## src/rtl/weight_update_engine.sv

```systemverilog
// Hidden-to-output backpropagation engine: output deltas, back-propagated hidden
// deltas and in-place weight update, all sharing one signed multiplier.
module weight_update_engine #(
  parameter  int DW       = 10,
  parameter  int FRAC     = 8,
  parameter  int N_OUT    = 3,
  parameter  int N_HID    = 5,
  parameter  int LR_SHIFT = 3,
  localparam int AW       = $clog2(N_OUT * N_HID)
) (
  input  logic                   Clock,
  input  logic                   Rst,
  input  logic                   start,
  input  logic [N_OUT*DW-1:0]    out1_actual,
  input  logic [N_OUT*DW-1:0]    out1_cal,
  input  logic [N_HID*DW-1:0]    out0_cal,
  input  logic                   WE,
  input  logic [AW-1:0]          waddr,
  input  logic [DW-1:0]          wdata,
  output logic [DW-1:0]          rdata,
  output logic [N_OUT*DW-1:0]    delta1,
  output logic [N_HID*DW-1:0]    delta0,
  output logic                   busy,
  output logic                   done
);

  localparam int NW   = N_OUT * N_HID;
  localparam int ACCW = 2 * DW + $clog2(N_OUT);
  localparam int KW   = (N_OUT > 1) ? $clog2(N_OUT) : 1;
  localparam int JW   = (N_HID > 1) ? $clog2(N_HID) : 1;
  localparam int SH   = FRAC + LR_SHIFT;
  localparam logic signed [ACCW-1:0] SMAX = ACCW'((2 ** (DW - 1)) - 1);
  localparam logic signed [ACCW-1:0] SMIN = ~SMAX;

  typedef enum logic [2:0] {S_IDLE, S_ERR, S_BACK, S_UPD, S_DONE} state_t;

  state_t                 r_state;
  logic signed [DW-1:0]   r_w   [NW];
  logic signed [DW-1:0]   r_act [N_OUT];
  logic signed [DW-1:0]   r_cal [N_OUT];
  logic signed [DW-1:0]   r_h   [N_HID];
  logic signed [DW-1:0]   r_d1  [N_OUT];
  logic signed [DW-1:0]   r_d0  [N_HID];
  logic signed [ACCW-1:0] r_acc [N_HID];
  logic [KW-1:0]          r_k;
  logic [JW-1:0]          r_j;
  logic [AW-1:0]          r_widx;

  logic signed [DW-1:0]   w_ma, w_mb;
  logic signed [2*DW-1:0] w_prod;
  logic signed [ACCW-1:0] w_acc_add, w_upd_sum, w_diff;
  logic signed [ACCW-1:0] w_accv [N_HID];
  logic                   w_upd, w_last_j, w_last_k, w_last_w, w_addr_ok;

  function automatic logic signed [DW-1:0] f_sat(input logic signed [ACCW-1:0] v);
    if (v > SMAX)      f_sat = {1'b0, {(DW-1){1'b1}}};
    else if (v < SMIN) f_sat = {1'b1, {(DW-1){1'b0}}};
    else               f_sat = v[DW-1:0];
  endfunction

  // Single multiplier: w*delta1 while back-propagating, delta1*h while updating.
  assign w_upd     = (r_state == S_UPD);
  assign w_ma      = w_upd ? r_h[r_j] : r_w[r_widx];
  assign w_mb      = r_d1[r_k];
  assign w_prod    = (2*DW)'(w_ma) * (2*DW)'(w_mb);
  assign w_acc_add = r_acc[r_j] + ACCW'(w_prod);
  assign w_upd_sum = ACCW'(r_w[r_widx]) + ACCW'(w_prod >>> SH);
  assign w_diff    = ACCW'(r_act[r_k]) - ACCW'(r_cal[r_k]);
  assign w_last_j  = (r_j == JW'(N_HID - 1));
  assign w_last_k  = (r_k == KW'(N_OUT - 1));
  assign w_last_w  = (r_widx == AW'(NW - 1));
  assign w_addr_ok = ({1'b0, waddr} < (AW+1)'(NW));

  // Final hidden deltas must include the product being accumulated this cycle.
  always_comb begin
    for (int unsigned j = 0; j < N_HID; j++) w_accv[j] = r_acc[j];
    w_accv[r_j] = w_acc_add;
  end

  always_comb begin
    delta1 = '0;
    delta0 = '0;
    for (int unsigned k = 0; k < N_OUT; k++) delta1[k*DW +: DW] = r_d1[k];
    for (int unsigned j = 0; j < N_HID; j++) delta0[j*DW +: DW] = r_d0[j];
  end

  always_ff @(posedge Clock or negedge Rst) begin
    if (!Rst) begin
      r_state <= S_IDLE;
      busy    <= 1'b0;
      done    <= 1'b0;
      rdata   <= '0;
      r_k     <= '0;
      r_j     <= '0;
      r_widx  <= '0;
      for (int unsigned i = 0; i < NW; i++) r_w[i] <= '0;
      for (int unsigned k = 0; k < N_OUT; k++) begin
        r_act[k] <= '0;
        r_cal[k] <= '0;
        r_d1[k]  <= '0;
      end
      for (int unsigned j = 0; j < N_HID; j++) begin
        r_h[j]   <= '0;
        r_d0[j]  <= '0;
        r_acc[j] <= '0;
      end
    end else begin
      rdata <= w_addr_ok ? r_w[waddr] : '0;
      case (r_state)
        S_IDLE: begin
          if (WE && w_addr_ok) r_w[waddr] <= wdata;
          if (start) begin
            for (int unsigned k = 0; k < N_OUT; k++) begin
              r_act[k] <= out1_actual[k*DW +: DW];
              r_cal[k] <= out1_cal[k*DW +: DW];
            end
            for (int unsigned j = 0; j < N_HID; j++) begin
              r_h[j]   <= out0_cal[j*DW +: DW];
              r_acc[j] <= '0;
            end
            r_k     <= '0;
            r_j     <= '0;
            r_widx  <= '0;
            busy    <= 1'b1;
            r_state <= S_ERR;
          end
        end
        S_ERR: begin
          r_d1[r_k] <= f_sat(w_diff);
          if (w_last_k) begin
            r_k     <= '0;
            r_state <= S_BACK;
          end else begin
            r_k <= r_k + KW'(1);
          end
        end
        S_BACK, S_UPD: begin
          if (w_upd) r_w[r_widx] <= f_sat(w_upd_sum);
          else       r_acc[r_j]  <= w_acc_add;
          r_widx <= r_widx + AW'(1);
          if (w_last_j) begin
            r_j <= '0;
            r_k <= r_k + KW'(1);
          end else begin
            r_j <= r_j + JW'(1);
          end
          if (w_last_w) begin
            r_widx <= '0;
            r_k    <= '0;
            r_j    <= '0;
            if (w_upd) begin
              done    <= 1'b1;
              r_state <= S_DONE;
            end else begin
              for (int unsigned j = 0; j < N_HID; j++) r_d0[j] <= f_sat(w_accv[j] >>> FRAC);
              r_state <= S_UPD;
            end
          end
        end
        S_DONE: begin
          done    <= 1'b0;
          busy    <= 1'b0;
          r_state <= S_IDLE;
        end
        default: r_state <= S_IDLE;
      endcase
    end
  end

endmodule

```

## config.mk

```make
export PLATFORM = asap7
export DESIGN_NAME = weight_update_engine
export DESIGN_NICKNAME = d
export VERILOG_FILES = /design/src/rtl/weight_update_engine.sv
export SDC_FILE = /design/constraint.sdc
export NUM_CORES = 1
export LEC_CHECK = 0
export ABC_AREA = 1
export BUFFER_PORTS_ARGS = -buffer_cell BUFx2_ASAP7_75t_R
export CAP_MARGIN = 20
export CELL_PAD_IN_SITES_DETAIL_PLACEMENT = 0
export CELL_PAD_IN_SITES_GLOBAL_PLACEMENT = 1
export CORE_MARGIN = 1
export CORE_UTILIZATION = 40
export CORNER = WC
export DETAILED_ROUTE_END_ITERATION = 6
export HOLD_SLACK_MARGIN = 12.0
export PLACE_DENSITY = 0.72
export SETUP_SLACK_MARGIN = 10.0
export SKIP_LAST_GASP = 1
export SLEW_MARGIN = 10
export SYNTH_ARGS = -nofsm -noshare
export SYNTH_HDL_FRONTEND = slang
export SYNTH_SLANG_ARGS = --single-unit
```

## constraint.sdc

```tcl
# times in ps, capacitances in fF
create_clock -name Clock -period 1920 [get_ports Clock]
set_clock_uncertainty 15 [all_clocks]
set_input_delay 288 -clock Clock [delete_from_list [all_inputs] [get_ports Clock]]
set_output_delay 288 -clock Clock [all_outputs]
set_load 1 [all_outputs]
```

# --- Word level (Yosys, flattened, before mapping) ---
# Cells that the tools add are included.
word_totals:
  regBits: 474
  in_bits: 128
  output_inout_bits: 92
  elab_cells: 195
op_classes:
  n_addsub: 6
  mul: 1
  order_cmp: 23
  n_eq_ne: 14
  mux: 80
  bitwise: 5
  reduce_logical: 20
ops:
  columns: ["cell", "count"]
  rows:
  - ["$mux 10", 34]
  - ["$bwmux 150", 2]
  - ["$mux 150", 2]
  - ["$pmux 150 s2", 1]
  - ["$mux 110", 2]
  - ["$pmux 110 s2", 1]
  - ["$bwmux 110", 1]
  - ["$bmux 10 s4", 2]
  - ["$demux 10 s4", 2]
  - ["$gt 14x10->1 const B", 5]
  - ["$lt 14x10->1 const B", 5]
  - ["$bmux 22 s3", 1]
  - ["$demux 22 s3", 1]
  - ["$mux 22", 3]
  - ["$bmux 10 s2", 3]
  - ["$bmux 10 s3", 1]
  - ["$bwmux 30", 1]
  - ["$add 22x20->22", 1]
  - ["$gt 11x10->1 const B", 2]
  - ["$lt 11x10->1 const B", 2]
  - ["$mux 3", 7]
  - ["$demux 10 s2", 1]
  - ["$mul 10x10->20", 1]
  - ["$reduce_and 3->1", 6]
  - ["37 further kinds", 62]

# --- Depth between registers and ports, before layout ---
depth:
  depth_word: 15
  mapped_depth: 46
  ltp_nobuf: 42

# --- Worst setup path before layout ---
# No wires, ideal clock.
synth_path:
  path_kind: "flip-flop to flip-flop"
  from: "register r_widx[1]"
  to: "register r_w[100] (netlist bit)"
  arrival_time_ps: 1866.2
  required_time_ps: 1868.5
  slack_ps: 2.3
  path_stages_with_launch: 43
  n_path_buf: 4
  synth_period_minus_slack_ps: 1917.7
  path_cell_list: "DFFASRHQNx1 BUFx4f NOR2x2 BUFx2 BUFx2 AO22x1 OA21x2 AO21x1 AO221x1 NAND2x1 AND2x2 NOR2x1 FAx1 INVx1 FAx1 INVx1 FAx1 INVx1 [7 not listed] OAI21x1 AOI21x1 NAND2x1 NAND2x1 NOR2x1 FAx1 INVx1 FAx1 OR3x1 AO21x1 NOR2x1 OA21x2 AOI21x1 XOR2x2 AOI21x1 BUFx2 OAI21x1 AOI21x1"
synth_between:
  elab_chain_len: 15
synth_rtl:
  columns: ["element", "line", "text"]
  rows:
  - ["start, declared", "47", "logic [AW-1:0] r_widx;"]
  - ["start signal, assigned", "140", "r_widx <= r_widx + AW'(1);"]
  - ["$not 4->5 (not written as such) *", "63, 67, 138", null]
  - ["$bmux 10 s4", "63, 67", null]
  - ["$mux 10 (not written as such) (2 in a row)", "63, 67", null]
  - ["$mux 10", "63", "assign w_ma = w_upd ? r_h[r_j] : r_w[r_widx];"]
  - ["$mul 10x10->20", "65", "assign w_prod = (2*DW)'(w_ma) * (2*DW)'(w_mb);"]
  - ["$add 10x9->11", "67", "assign w_upd_sum = ACCW'(r_w[r_widx]) + ACCW'(w_prod >>> SH);"]
  - ["$lt 11x10->1", "57", "else if (v < SMIN) f_sat = {1'b1, {(DW-1){1'b0}}};"]
  - ["$mux 10", "57", null]
  - ["$mux 10", "56", "if (v > SMAX) f_sat = {1'b0, {(DW-1){1'b1}}};"]
  - ["$mux 10", "138", "if (w_upd) r_w[r_widx] <= f_sat(w_upd_sum);"]
  - ["$mux 10", "109", "case (r_state)"]
  - ["$bwmux 150 *", "138", null]
  - ["$mux 150 *", "138", null]
  - ["$pmux 150 s2 *", "109", null]
  - ["end signal, assigned by index", "111", "if (WE && w_addr_ok) r_w[waddr] <= wdata;"]
  - ["end signal, assigned by index", "138", null]
  - ["end, declared", "38", "logic signed [DW-1:0] r_w [NW];"]
# Every way passes the cells marked *; elsewhere a longest branch is shown, timed or not. The select of a mux whose other input is x is not followed.
# A chain may end at the register's enable or synchronous reset.

# --- Final worst setup path ---
layout_path:
  from: "register r_widx[1]"
  to: "register r_w[131] (netlist bit)"
# The elaborated chain is that of the path after synthesis.

==> impl_metrics.tcl <==
set metrics [dict create \
    critical_path.max_fanout 7 \
    num_antenna_cells 0 \
    die-area_sq_um 1513 \
    critical-path-slowest-cell "DFFASRHQNx1_ASAP7_75t_R" \
    total_vias_in_the_final_route 41715 \
    io_pins 220 \
    grt_start_max_net_pins 106 \
    m3WireLength_microns 7344 \
    wl_m4_microns 1447 \
    setup.worst_path.start_class "register" \
    num_rows 136 \
    ys_types 40 \
    buffer_ports.inserted 219 \
    numCtsBuffers 30 \
    timing.final.crit_period_ps 1862 \
    postSynthAreaPerCell_sq_um 0.1256 \
    clk-insertion-delay-late_ps 157 \
    drv_cap 0 \
    wl_m2_microns 5657 \
    netlist_instances 4336 \
    cts.clk_slew.worst_paths_ps 26 \
    maxClockFrequency_mhz 537.2 \
    die_w_microns 38.90 \
    status "finished clean" \
    nNetsFinal 5248 \
    fin_setup_tns_ps 0 \
    cts_htree_levels 1 \
    final_hold_violation_count 0 \
    place.detailed.hpwl_microns 10890 \
    timing.critical_path.depth 43 \
    route.final.wire_length_microns 14810 \
    setup.worst_path.end_class "register" \
    timing.final.crit_share_pct 96.95 \
    tritoncts "built" \
    setup.reg_to_reg.worst_slack_ps 58 \
    final.hold.worst_slack_ps 69.45 \
    route.detailed.wl_per_inst_microns 2.745 \
    clockBufferDepth 3 \
    yosys_register_bits 474 \
    die_h_microns 38.90 \
    area_taken_by_multi_input_logic_gates_sq_um 308.4 \
    timing.max_slew.rel_slack_pct 1.310 \
    grt.overflow.total 0 \
    cp_delay_by_family_top "buffers and inverters" \
    slew_at_the_pin_closest_to_its_max_slew_limit_ps 315.8 \
    drtIter0Drc 1018 \
    crit_buf_inv 14 \
    grt_pass1_wl_microns 21810 \
    arrival_ps 1956 \
    yosys_warnings 1 \
    worst_hold_path.num_cells 1 \
    layout.filler_cells 7318 \
    grt.total_usage_pct 11.40 \
    worst-setup-path-type "register to register" \
    core-area_sq_um 1352 \
    initial_utilization_pct 40.27 \
    first_global_vias 36309 \
    via_per_inst 7.734 \
    flow.area_growth_from_synthesis_pct 11.38 \
    finalWeightedCongestion 0.6196 \
    synth_area_sq_um 544.5 \
    drc 0 \
    final-max-slew-violation-count 0 \
    r2r.worst_path.cells 43 \
    regArea_sq_um 179.7 \
    postRouteAntennaNets 0 \
    clock_sinks 474 \
    ctsRootBufferMaster "BUFx8_ASAP7_75t_R" \
    drtPass1Iterations 4 \
    worst-endpoint-required_ps 2015 \
    cts.hold.buffers_added 0 \
    finalSetupViolations 0 \
    sequential_to_total_area_share_from_yosys_stat_pct 33.00 \
    cpPeakStageDelay_ps 100 \
    holdCritPathClass "register to register" \
    grt_setup_unrepaired "yes" \
    final_layout_size_suffix_gt1_share_pct 22.20 \
]
kinds of logic (layout without fill, tap and decap cells):
| kind of cell | count (synthesis) | in the layout | synth area share (%) |
|---|---|---|---|
| AOI/OAI and AO/OA | 1566 | 1566 | 32.56 |
| buffers and inverters | 1063 | 1307 | 10.63 |
| and+or+nand+nor | 1031 | 1031 | 17.21 |
| DFF | 474 | 474 | 33.00 |
| xor gates and xnor gates | 105 | 105 | 3.093 |
| adders and majority gates | 96 | 96 | 3.505 |
| other | 1 | 474 | 0.008033 |
area by class of cell:
class | count | share of cell area [%]
clock buffers | 47 | 1.986
clock inverters | 7 | 0.09616
inverters | 782 | 5.734
multi-input cells | 2798 | 50.86
flip-flops and latches | 474 | 29.63
well taps | 341 | 1.640
tie cells | 474 | 3.419
repair buffers | 471 | 6.642
layer usage:
metal  vias up  part of all wire, %  track usage [%]
M7           -                    0                0
M6           0                    0                0
M5           0                  2.4            1.865
M4         275                  9.8            1.972
M3        2671                   50            23.48
M2       23855                   38            28.22
M1       14914                    -                -
timing repair:
item	in CTS	in global routing
setup buffers	18	63
setup endpoints to repair	197	198
cloned	0	5
gates resized for setup	25	118
pin swaps	15	74
registers in the layout (all words and copies together), names as in the netlist:
register,count
r_w,150
r_acc,110
delta0,50
r_h,50
delta1,30
r_act,30
r_cal,30
rdata,10
r_widx,4
r_j,3
r_state,3
r_k,2
busy,1
done,1
placed cells by master, fill, tap and decap left out, types with 21 or more instances in the layout:
cell type                instances
BUFx3_ASAP7_75t_R               28
XOR2x2_ASAP7_75t_R              81
NAND2x1_ASAP7_75t_R            222
AND2x2_ASAP7_75t_R             208
AO221x1_ASAP7_75t_R             83
AO21x1_ASAP7_75t_R             332
INVx2_ASAP7_75t_R               25
OA21x2_ASAP7_75t_R             186
AND3x1_ASAP7_75t_R              69
XNOR2x2_ASAP7_75t_R             24
INVx1_ASAP7_75t_R              751
OAI21x1_ASAP7_75t_R            319
AO32x1_ASAP7_75t_R              53
OAI22x1_ASAP7_75t_R             23
TIEHIx1_ASAP7_75t_R            474
AOI21x1_ASAP7_75t_R            362
BUFx2_ASAP7_75t_R              377
NAND2x2_ASAP7_75t_R             28
BUFx6f_ASAP7_75t_R              35
AO22x1_ASAP7_75t_R             174
NAND3x1_ASAP7_75t_R             21
DFFASRHQNx1_ASAP7_75t_R        474
NOR2x1_ASAP7_75t_R             427
BUFx16f_ASAP7_75t_R             28
FAx1_ASAP7_75t_R                89
through the flow:
stage	instances	instance area [sq um]	worst slack, ps	utilization (%)
4_1_cts	5326	596.6	10.63	44.12
3_3_place_gp	5254	581.6	-48.13	43.01
5_1_grt	5394	606.5	4.460	44.85
6_report	5394	606.5	58.49	44.85
2_1_floorplan	4809	565.3	11.36	-
3_5_place_dp	5254	581.6	-49.91	43.01
synth_stat cells (all sizes together):
| library cell | instances | area [sq um] |
|---|---|---|
| NOR3 | 9 | 1.443 |
| NAND2 | 250 | 22.80 |
| MAJ | 7 | 0.9185 |
| OR2 | 7 | 0.6124 |
| OR4 | 2 | 0.2041 |
| AOI221 | 9 | 1.837 |
| NAND3 | 21 | 3.368 |
| OAI21 | 319 | 37.21 |
| AOI21 | 362 | 42.22 |
| DFFASRHQN | 474 | 179.7 |
| AO32 | 53 | 6.182 |
| XNOR2 | 24 | 3.849 |
| OR3 | 16 | 1.400 |
| AO21 | 334 | 29.22 |
| AND2 | 213 | 18.63 |
| AOI211 | 1 | 0.1750 |
| AND3 | 71 | 6.226 |
| AOI22 | 19 | 2.770 |
| AO221 | 84 | 12.25 |
| TIEHI | 1 | 0.04374 |
| OA21 | 186 | 18.98 |
| XOR2 | 81 | 12.99 |
| AND5 | 2 | 0.2333 |
| FA | 89 | 18.17 |
| NOR2 | 440 | 38.78 |
| OA211 | 1 | 0.1166 |
| INV | 782 | 34.51 |
| OAI22 | 23 | 3.353 |
| AO22 | 175 | 22.96 |
| BUF | 281 | 23.37 |
path summary, 6_finish.rpt:
path / endpoint / from
setup / recovery: r_w[131] / r_widx[1]
hold / removal: delta0[49] / delta0[49]
setup reg to reg: r_w[131] / r_widx[1]
hold reg to reg: delta0[49] / delta0[49]
max in group asynchronous: r_act[16] / Rst
min in group asynchronous: delta0[18] / Rst
Power is not shown: default switching activity piles up to over one toggle a cycle in this logic, so the estimate is an artifact.
